==> src/rtl/fetch_unit_pkg.sv <==
// Shared definitions for the instruction-fetch stage.
// Next-PC select encoding is also consumed by the hazard unit.
package fetch_unit_pkg;

    typedef enum logic [1:0] {
        PCSEL_SEQ    = 2'd0,
        PCSEL_HOLD   = 2'd1,
        PCSEL_BRANCH = 2'd2,
        PCSEL_RAS    = 2'd3
    } pc_sel_e;

    localparam int RAS_DEPTH_MIN = 2;

    function automatic logic is_pow2(input int value);
        return (value > 0) && ((value & (value - 1)) == 0);
    endfunction

endpackage

==> src/rtl/fetch_ras.sv <==
// Circular return-address stack: a push while full overwrites the oldest entry.
// Flags are sticky until reset.
module fetch_ras
    import fetch_unit_pkg::*;
#(
    parameter int DEPTH  = 4,
    parameter int ADDR_W = 16
) (
    input  logic              clk,
    input  logic              reset_n,
    input  logic              push,
    input  logic [ADDR_W-1:0] push_addr,
    input  logic              pop,
    output logic [ADDR_W-1:0] top,
    output logic              empty,
    output logic              overflow,
    output logic              underflow
);

    localparam int PTR_W = $clog2(DEPTH);
    localparam int CNT_W = PTR_W + 1;

    logic [ADDR_W-1:0] mem [DEPTH];
    logic [PTR_W-1:0]  wr_ptr;
    logic [PTR_W-1:0]  top_ptr;
    logic [CNT_W-1:0]  count;
    logic              full;
    logic              do_pop;

    assign top_ptr = wr_ptr - PTR_W'(1);
    assign top     = mem[top_ptr];
    assign empty   = (count == '0);
    assign full    = (count == CNT_W'(DEPTH));
    assign do_pop  = pop && !empty;

    always_ff @(posedge clk or negedge reset_n) begin
        if (!reset_n) begin
            for (int i = 0; i < DEPTH; i++) mem[i] <= '0;
            wr_ptr    <= '0;
            count     <= '0;
            overflow  <= 1'b0;
            underflow <= 1'b0;
        end else begin
            if (pop && empty) underflow <= 1'b1;
            // Simultaneous pop+push: old top already consumed, new value replaces it.
            if (push && do_pop) begin
                mem[top_ptr] <= push_addr;
            end else if (push) begin
                mem[wr_ptr] <= push_addr;
                wr_ptr      <= wr_ptr + PTR_W'(1);
                if (full) overflow <= 1'b1;
                else      count    <= count + CNT_W'(1);
            end else if (do_pop) begin
                wr_ptr <= top_ptr;
                count  <= count - CNT_W'(1);
            end
        end
    end

endmodule

==> src/rtl/fetch_unit.sv <==
// Instruction-fetch stage: PC, next-PC select and IF/ID register.
// Optional return-address stack enabled by defining FETCH_RAS_EN.
module fetch_unit
    import fetch_unit_pkg::*;
#(
    parameter int                 ADDR_W       = 16,
    parameter int                 INSTR_W      = 16,
    parameter int                 PC_STEP      = 2,
    parameter logic [ADDR_W-1:0]  RESET_VECTOR = '0,
    parameter int                 RAS_DEPTH    = 4
) (
    input  logic               clk,
    input  logic               reset_n,
    input  logic               stall,
    input  logic               flush,
    input  logic               branch_taken,
    input  logic [ADDR_W-1:0]  branch_target,
    output logic [ADDR_W-1:0]  imem_addr,
    input  logic [INSTR_W-1:0] imem_rdata,
    output logic               ifid_valid,
    output logic [ADDR_W-1:0]  ifid_pc,
    output logic [ADDR_W-1:0]  ifid_pc_next,
    output logic [INSTR_W-1:0] ifid_instr
`ifdef FETCH_RAS_EN
    ,
    input  logic               ras_push,
    input  logic [ADDR_W-1:0]  ras_push_addr,
    input  logic               ras_pop,
    output logic               ras_overflow,
    output logic               ras_underflow
`endif
);

    if ((RAS_DEPTH < RAS_DEPTH_MIN) || !is_pow2(RAS_DEPTH)) begin : g_bad_ras_depth
        $error("fetch_unit: RAS_DEPTH must be a power of 2 and >= 2");
    end

    logic              rst_sync_n;
    logic [ADDR_W-1:0] pc;
    logic [ADDR_W-1:0] pc_inc;
    logic [ADDR_W-1:0] pc_next;
    logic [ADDR_W-1:0] ras_top;
    logic              ras_take;
    logic              redirect;
    pc_sel_e           pc_sel;

    // Reset asserts immediately but releases only on a clock edge.
    always_ff @(posedge clk or negedge reset_n) begin
        if (!reset_n) rst_sync_n <= 1'b0;
        else          rst_sync_n <= 1'b1;
    end

`ifdef FETCH_RAS_EN
    logic ras_empty;

    fetch_ras #(
        .DEPTH  (RAS_DEPTH),
        .ADDR_W (ADDR_W)
    ) u_ras (
        .clk       (clk),
        .reset_n   (rst_sync_n),
        .push      (ras_push),
        .push_addr (ras_push_addr),
        .pop       (ras_pop),
        .top       (ras_top),
        .empty     (ras_empty),
        .overflow  (ras_overflow),
        .underflow (ras_underflow)
    );

    assign ras_take = ras_pop && !ras_empty;
`else
    assign ras_take = 1'b0;
    assign ras_top  = '0;
`endif

    assign pc_inc    = pc + ADDR_W'(PC_STEP);
    assign imem_addr = pc;
    assign redirect  = branch_taken || ras_take;

    always_comb begin
        pc_sel = PCSEL_SEQ;
        if (branch_taken)  pc_sel = PCSEL_BRANCH;
        else if (ras_take) pc_sel = PCSEL_RAS;
        else if (stall)    pc_sel = PCSEL_HOLD;
    end

    always_comb begin
        case (pc_sel)
            PCSEL_BRANCH: pc_next = branch_target;
            PCSEL_RAS:    pc_next = ras_top;
            PCSEL_HOLD:   pc_next = pc;
            default:      pc_next = pc_inc;
        endcase
    end

    always_ff @(posedge clk or negedge rst_sync_n) begin
        if (!rst_sync_n) begin
            pc           <= RESET_VECTOR;
            ifid_valid   <= 1'b0;
            ifid_pc      <= '0;
            ifid_pc_next <= '0;
            ifid_instr   <= '0;
        end else begin
            pc <= pc_next;
            if (redirect || flush) begin
                ifid_valid <= 1'b0;
            end else if (!stall) begin
                ifid_valid   <= 1'b1;
                ifid_pc      <= pc;
                ifid_pc_next <= pc_inc;
                ifid_instr   <= imem_rdata;
            end
        end
    end

endmodule

==> config.mk <==
export PLATFORM = asap7
export DESIGN_NAME = fetch_unit
export DESIGN_NICKNAME = d
export VERILOG_FILES = /design/src/rtl/fetch_unit_pkg.sv /design/src/rtl/fetch_ras.sv /design/src/rtl/fetch_unit.sv
export SDC_FILE = /design/constraint.sdc
export NUM_CORES = 1
export LEC_CHECK = 0
export BUFFER_PORTS_ARGS = -buffer_cell BUFx4_ASAP7_75t_R
export CAP_MARGIN = 15
export CORE_MARGIN = 1.2
export CORE_UTILIZATION = 35
export CORNER = BC
export DETAILED_ROUTE_END_ITERATION = 8
export PLACE_DENSITY = 0.55
export SLEW_MARGIN = 0
export SYNTH_ARGS = -nofsm -noshare
export SYNTH_HDL_FRONTEND = slang
export SYNTH_SLANG_ARGS = --single-unit
export TNS_END_PERCENT = 50
==> constraint.sdc <==
# times in ps, capacitances in fF
create_clock -name clk -period 310 [get_ports clk]
set_clock_uncertainty 5 [all_clocks]
set_input_delay 31 -clock clk [delete_from_list [all_inputs] [get_ports clk]]
set_output_delay 31 -clock clk [all_outputs]
set_load 10 [all_outputs]
==> results.yml, run 1 <==
flow_run:
  maxCapViolations: 0
pwr:
  pwr-share-seq_pct: 34.0
  pwr_density_cell_nw_per_um2: 16300
  power.total_mw: 1.05
  ir_drop_mv: 4.26
  p_clk_share_pct: 23.7
  pwr-share-comb_pct: 42.3
  power.switching_mw: 0.437
  p_leak_nw: 31.6
  intPower_mw: 0.617
  sw_frac_of_total_pct: 41.5
synth:
  avgSynthCellArea_um2: 0.142
  yosysTopAreaCell: "DFFASRHQNx1"
  synthTopCellsByArea: "DFFASRHQNx1 (51%), INVx1 (6.2%), AND2x2 (5.8%)"
  async_flop_share_pct: 100
  synth_cells: 338
  synth_area_um2: 47.9
  synth-seq-cells: 65
  ys.warnings.count: 1
  synth_top_area_share_pct: 51.5
  synth_cell_type_count: 28
  synth-main-ff-cell: "DFFASRHQNx1"
  seq_area_frac_synth_pct: 51.5
global_route:
  grt_pass1_vias: 3461
  grt_pass1_wl_mm: 1.67
  overflow: 0
  grt_max_degree: 35
  grt_usage_pct: 6.76
route:
  drtPass1Iterations: 4
  drtIter0Drc: 106
  post-route-drc-count: 0
  num_vias: 3486
  finalWirelength_mm: 1.07
  drtAntennaViolNets: 0
  wl_per_cell_um: 1.80
  vias_per_cell: 5.86
critical_path:
  required_ps: 347
  cp-end-kind: "register"
  path_max_fanout: 11
  cp-start-kind: "register"
  cp.arrival_ps: 277
  critPathKind: "reg2reg"
sta:
  period_minus_slack_ps: 239
  relSlewSlack_pct: 60.6
  setup_viol: 0
  finalSetupTns_ps: 0
  worst_slack_ps: 70.8
  worstMarginPinSlew_ps: 126
  rsz0062_at_grt: "false"
  maxSlewViolCount: 0
  hold_slack_ps: 2.83
  max_freq_mhz: 4180
  hold_violations: 0
  post-route-period-util_pct: 77.2
floorplan:
  die_x_um: 14.1
  ios: 102
  std_cell_rows: 42
  die_y_um: 14.1
  die_area_um2: 199
  coreArea_um2: 132
  initial_core_util_pct: 36.4
place:
  dp.cells: 567
  placed_area_um2: 62.1
  numPortBuffers: 101
  globalplace.congestion: 0.553
  dpl_worst_slack_ps: 73.3
  hpwl_um: 800
finish:
  layout-drive-gt1-share_pct: 39.9
  final_nets: 543
  area.growth.synth_to_final_pct: 35.3
  mostFrequentLayoutCells: "BUFx4 (110), INVx1 (67), TIEHIx1 (66)"
  antenna_cells: 0
  design_area_um2: 64.8
  nFillCells: 769
  mostFrequentLayoutCell: "BUFx4"
  final_util_pct: 49.2
  final_cells: 595
clock_tree:
  cts_tree: "built"
  root_buffer: "BUFx4"
  cts.sinks: 65
  numCtsBuffers: 9
  post-cts-setup-buffer-count: 0
  clockBufferDepth: 2
  path_clk_slew_ps: 17
  insertion_delay_ps: 47
  htree_levels: 3
min_path:
  holdCritPathClass: "in2reg"
outcome:
  outcome: "completed"
synth_stat cells (all sizes together), types with 7 or more instances:
library cell	number
NAND2	24
INV	68
AND3	8
AO21	32
AND2	32
OAI21	7
OA21	20
OR3	11
BUF	25
OR4	7
DFFASRHQN	65
state kept, by name, summed over array words and instances, names as in the netlist:
signal,cells
ifid_pc,16
imem_addr,16
ifid_instr,16
rst_sync_n,1
ifid_pc_next,15
ifid_valid,1
layout make-up:
type	count	area (µm²)	share of cell area, %
Clock buffer	11	1.39	2.14
Clock inverter	5	0.437	0.675
Inverter	68	2.99	4.62
Multi-Input combinational cell	179	18.3	28.2
Sequential cell	65	24.6	38.0
Tap cell	84	2.45	3.78
Tie cell	66	2.89	4.46
Timing Repair Buffer	117	11.7	18.1
timing repair:
action	CTS	global route
hold endpoints to repair	9	1
endpoints found under the setup margin	0	0
hold buffers	11	1
resized for setup	0	0
worst max-delay path: stages (launching register included):
cell and delay, ps:
DFFASRHQNx1 60, OR4x1 50, OR3x1 53, OR5x1 37, OA211x2 26
worst paths after layout:
check	start	endpoint	slack (ps)	cells after the start
worst max-delay path	imem_addr[6]	ifid_pc_next[15]	71	4
worst min-delay path	branch_target[12]	imem_addr[12]	3	2
worst max register to register	imem_addr[6]	ifid_pc_next[15]	71	4
worst min register to register	ifid_pc[10]	ifid_pc[10]	35	1
max in group asynchronous	rst_sync_n	ifid_pc_next[2]	186	2
min in group asynchronous	reset_n	rst_sync_n	6	4
logic make-up (layout without fill, tap and decap cells):
kind of cell	count (synthesis)	in the layout	share of synthesized area (%)
AOI/OAI and AO/OA	79	79	17.7
xor gates and xnor gates	7	7	2.35
buffers and inverters	93	201	10.5
DFF	65	65	51.5
other	1	66	0.0914
and+or+nand+nor	93	93	17.8
power groups by stage:
stage	registers (mW)	logic (mW)	clock network, mW
after floorplan	0.355	0.333	0
after global routing	0.362	0.461	0.262
after CTS	0.359	0.450	0.253
final	0.359	0.446	0.249
after detailed placement	0.366	0.446	0
after global placement	0.365	0.446	0
per-layer routing:
layer  vias to the layer above  GRT usage (%)  wire length, µm
M7                           -              0                0
M6                           0              0                0
M5                           0           3.16               69
M4                          70           2.44               69
M3                         164           12.4              477
M2                        1912           15.4              452
M1                        1340              -                -
No activity file was read; power rests on OpenSTA's default activity.
==> inputs of run 2 (changes only) <==
--- a/config.mk
+++ b/config.mk
@@ -11,7 +11,7 @@
 export CORE_UTILIZATION = 35
 export CORNER = BC
 export DETAILED_ROUTE_END_ITERATION = 8
-export PLACE_DENSITY = 0.55
+export PLACE_DENSITY = 0.57
 export SLEW_MARGIN = 0
 export SYNTH_ARGS = -nofsm -noshare
 export SYNTH_HDL_FRONTEND = slang
==> constraint.sdc (replaced) <==
# times in ps, capacitances in fF
create_clock -name clk -period 210 [get_ports clk]
set_clock_uncertainty 5 [all_clocks]
set_input_delay 21 -clock clk [delete_from_list [all_inputs] [get_ports clk]]
set_output_delay 21 -clock clk [all_outputs]
set_load 10 [all_outputs]
==> results.yml, run 2 (synthesis gave the netlist of run 1 again) <==
sta:
  relSlewSlack_pct: 72.3
  hold_violations: 0
  maxSlewViolCount: 0
  setup_viol: 0
  hold_slack_ps: 3.00
  period_minus_slack_ps: 195
  worstMarginPinSlew_ps: 88.7
  rsz0062_at_grt: "false"
  max_freq_mhz: 5120
  finalSetupTns_ps: 0
  worst_slack_ps: 14.6
  post-route-period-util_pct: 93.0
flow_run:
  maxCapViolations: 0
finish:
  layout-drive-gt1-share_pct: 45.3
  final_cells: 645
  nFillCells: 740
  mostFrequentLayoutCells: "BUFx4 (110), INVx1 (67), TIEHIx1 (66)"
  antenna_cells: 0
  mostFrequentLayoutCell: "BUFx4"
  area.growth.synth_to_final_pct: 43.3
  seqCellArea_um2: 24.6
  final_nets: 594
  multi_input_area_um2: 18.3
critical_path:
  slowest_stage: "DFFASRHQNx1"
  path_cells: "INVx1 -> BUFx4"
  required_ps: 184
  cp.arrival_ps: 169
  cp-start-kind: "register"
  cp-end-kind: "output pin"
  critPathKind: "reg2out"
  path_max_fanout: 12
  cpPeakStageDelay_ps: 78
  reg2reg_slack_ps: 18
clock_tree:
  post-cts-setup-buffer-count: 0
  clockBufferDepth: 2
  insertion_delay_ps: 46
  htree_levels: 3
  root_buffer: "BUFx4"
  cts.sinks: 65
  numCtsBuffers: 9
  ctsHoldBuffers: 39
  path_clk_slew_ps: 16
  cts_tree: "built"
  cts.repair.resized: 0
place:
  dp.cells: 589
  hpwl_um: 857
  globalplace.congestion: 0.551
  numPortBuffers: 101
  dpl_worst_slack_ps: 22.1
pwr:
  p_clk_share_pct: 22.6
  p_leak_nw: 34.6
  ir_drop_mv: 5.90
  power.total_mw: 1.57
  intPower_mw: 0.939
  pwr-share-comb_pct: 44.6
  power.switching_mw: 0.634
  pwr-share-seq_pct: 32.8
  pwr_density_cell_nw_per_um2: 23000
  sw_frac_of_total_pct: 40.3
floorplan:
  die_area_um2: 199
  ios: 102
  std_cell_rows: 42
  die_y_um: 14.1
  initial_core_util_pct: 36.4
  die_x_um: 14.1
  coreArea_um2: 132
route:
  num_vias: 3780
  drtAntennaViolNets: 0
  post-route-drc-count: 0
  finalWirelength_mm: 1.12
  wl_per_cell_um: 1.74
  drtPass1Iterations: 2
  drtIter0Drc: 54
  vias_per_cell: 5.86
global_route:
  grt_max_degree: 46
  overflow: 0
  grt_pass1_wl_mm: 1.77
  grt_usage_pct: 7.11
  grt_pass1_vias: 3569
min_path:
  holdCritPathClass: "in2reg"
outcome:
  outcome: "completed"
## run 2: cell count changes in the layout (fill, tap and decap cells not counted)
cell,previous run,this run
BUFx2,12,44
INVx3,2,0
BUFx3,1,25
BUFx6f,3,1
INVx4,1,0
INVx5,2,1
## run 2: routing by layer
metal	track usage (%)	up-vias	wire length, µm
M2	16.0	2052	446
M7	0	-	0
M1	-	1440	-
M3	13.0	213	515
M6	0	0	0
M4	2.60	75	87
M5	3.50	0	74
## run 2: area by class of cell
type	instances	share of cell area (%)
Tap cell	84	3.57
Clock inverter	1	0.149
Clock buffer	14	2.34
Inverter	68	4.36
Multi-Input combinational cell	179	26.6
Timing Repair Buffer	168	22.8
Sequential cell	65	35.9
Tie cell	66	4.21
## run 2: critical path, delay by kind of cell (launching register included)
family                 cells  cell delay, ps
flip-flops                 1              78
buffers and inverters      2              43
## run 2: worst paths after layout
check	startpoint	end	cells after the start
setup reg to reg	imem_addr[6]	imem_addr[12]	5
max in group asynchronous	rst_sync_n	ifid_pc_next[2]	2
setup / recovery	imem_addr[13]	imem_addr[13]	2
hold reg to reg	ifid_pc[10]	ifid_pc[10]	1
hold / removal	flush	ifid_valid	3
min in group asynchronous	reset_n	rst_sync_n	5
## run 2: power by group through the flow
stage / registers (mW) / clock network, mW / logic, mW
finish: 0.516 / 0.356 / 0.702
global route: 0.518 / 0.374 / 0.726
CTS: 0.516 / 0.360 / 0.707
detailed placement: 0.525 / 0 / 0.690
global placement: 0.525 / 0 / 0.689
floorplan: 0.524 / 0 / 0.492
## run 2: through the flow
stage,util (%),instance area [µm²]
CTS,52.0,68.4
finish,52.1,68.6
global placement,48.5,63.9
floorplan,-,50.7
global route,52.1,68.6
detailed placement,48.5,63.9
==> inputs of run 3 (changes only) <==
--- a/config.mk
+++ b/config.mk
@@ -5,13 +5,15 @@
 export SDC_FILE = /design/constraint.sdc
 export NUM_CORES = 1
 export LEC_CHECK = 0
-export BUFFER_PORTS_ARGS = -buffer_cell BUFx4_ASAP7_75t_R
+export BUFFER_PORTS_ARGS = -buffer_cell BUFx2_ASAP7_75t_R
 export CAP_MARGIN = 15
+export CELL_PAD_IN_SITES_DETAIL_PLACEMENT = 0
+export CELL_PAD_IN_SITES_GLOBAL_PLACEMENT = 2
 export CORE_MARGIN = 1.2
-export CORE_UTILIZATION = 35
+export CORE_UTILIZATION = 30
 export CORNER = BC
 export DETAILED_ROUTE_END_ITERATION = 8
-export PLACE_DENSITY = 0.57
+export PLACE_DENSITY = 0.73
 export SLEW_MARGIN = 0
 export SYNTH_ARGS = -nofsm -noshare
 export SYNTH_HDL_FRONTEND = slang
==> results.yml, run 3 (synthesis gave the netlist of run 1 again) <==
floorplan:
  coreArea_um2: 156
  die_area_um2: 226
  ios: 102
  die_x_um: 15.0
  die_y_um: 15.0
  initial_core_util_pct: 30.6
  std_cell_rows: 46
clock_tree:
  cts.sinks: 65
  clockBufferDepth: 2
  path_clk_slew_ps: 18
  post-cts-setup-buffer-count: 0
  insertion_delay_ps: 47
  numCtsBuffers: 9
  cts_tree: "built"
  htree_levels: 3
  root_buffer: "BUFx4"
sta:
  period_minus_slack_ps: 195
  setup_viol: 0
  relSlewSlack_pct: 68.2
  post-route-period-util_pct: 92.8
  rsz0062_at_grt: "false"
  maxSlewViolCount: 0
  worstMarginPinSlew_ps: 102
  hold_violations: 0
  finalSetupTns_ps: 0
  max_freq_mhz: 5130
critical_path:
  path_max_fanout: 7
  cp-end-kind: "register"
  required_ps: 247
  r2r_cells: 5
  cp-start-kind: "register"
  cp.arrival_ps: 231
  critPathKind: "reg2reg"
flow_run:
  maxCapViolations: 0
route:
  m2Wirelength_um: 480
  drtAntennaViolNets: 0
  finalWirelength_mm: 1.17
  drtPass1Iterations: 2
  post-route-drc-count: 0
  highest_layer: "M5"
  drtIter0Drc: 56
  vias_per_cell: 5.70
  wl_m4_um: 86
  wl_m3_um: 528
  num_vias: 3771
  wl_per_cell_um: 1.77
pwr:
  pwr_density_cell_nw_per_um2: 22600
  ir_drop_mv: 5.04
  p_leak_nw: 31.6
global_route:
  grt_max_degree: 27
  grt_pass1_wl_mm: 1.84
  grt_usage_pct: 6.47
  grt_pass1_vias: 3743
  overflow: 0
finish:
  layout-drive-gt1-share_pct: 46.0
  antenna_cells: 0
  mostFrequentLayoutCell: "BUFx2"
  area.growth.synth_to_final_pct: 38.7
  seqCellArea_um2: 24.6
  nFillCells: 872
  final_util_pct: 42.5
  multi_input_area_um2: 18.3
  mostFrequentLayoutCells: "BUFx2 (150), INVx1 (67), TIEHIx1 (66)"
  final_nets: 602
place:
  numPortBuffers: 101
  globalplace.congestion: 0.549
  hpwl_um: 892
min_path:
  whs_path_depth: 3
  holdCritPathClass: "in2reg"
outcome:
  outcome: "completed"
==> run 3: changes by cell type in the layout (fill, tap and decap cells not counted) <==
cell	change
BUFx3	+2
BUFx8	+1
BUFx4	-101
INVx3	+2
BUFx12	-1
INVx5	-1
BUFx2	+106
==> run 3: final timing paths <==
kind,from,end,slack [ps]
setup / recovery,imem_addr[5],imem_addr[12],15
hold / removal,branch_taken,imem_addr[0],3
setup reg to reg,imem_addr[5],imem_addr[12],15
hold reg to reg,ifid_pc[10],ifid_pc[10],35
max in group asynchronous,rst_sync_n,imem_addr[13],90
min in group asynchronous,reset_n,rst_sync_n,3
==> run 3: final cells by class <==
cell class / instances / area share, %
clock buffer: 13 / 2.22
clock inverter: 2 / 0.220
multi-input combinational: 179 / 27.5
tap: 92 / 4.04
sequential: 65 / 37.1
inverter: 68 / 4.50
tie: 66 / 4.35
timing repair buffer: 176 / 20.0
==> run 3: metal layers <==
| layer | GRT usage [%] | vias up |
|---|---|---|
| M1 | - | 1456 |
| M5 | 3.45 | 0 |
| M3 | 11.9 | 199 |
| M6 | 0 | 0 |
| M2 | 14.7 | 2037 |
| M7 | 0 | - |
| M4 | 1.94 | 79 |
==> run 3: power by group <==
part | switching (mW) | internal [mW] | total (mW)
Clock | 0.166 | 0.172 | 0.338
Combinational | 0.435 | 0.212 | 0.647
Sequential | 0.0323 | 0.483 | 0.515
==> run 3: through the flow <==
step           power, mW  area (µm²)  setup WS, ps  hold slack [ps]  std cells
3_3_place_gp        1.16        61.3          21.6             8.51        599
3_5_place_dp        1.16        61.3          20.3             8.46        599
4_1_cts             1.51        66.3          14.0             1.15        660
5_1_grt             1.55        66.4          7.20            0.709        661
6_report            1.50        66.4          15.2             2.70        661
2_1_floorplan       1.02        50.7          6.28           -0.903        403
==> run 3: critical path, stage by stage, from the launching register on <==
cell and delay, ps:
DFFASRHQNx1 45, OR4x1 31, BUFx3 20, OR3x1 32
OR4x1 28, OA211x2 27
==> run 3: repair_timing <==
action	CTS	global route
hold buffers	46	1
gates resized for setup	0	0
endpoints found under the hold margin	33	1
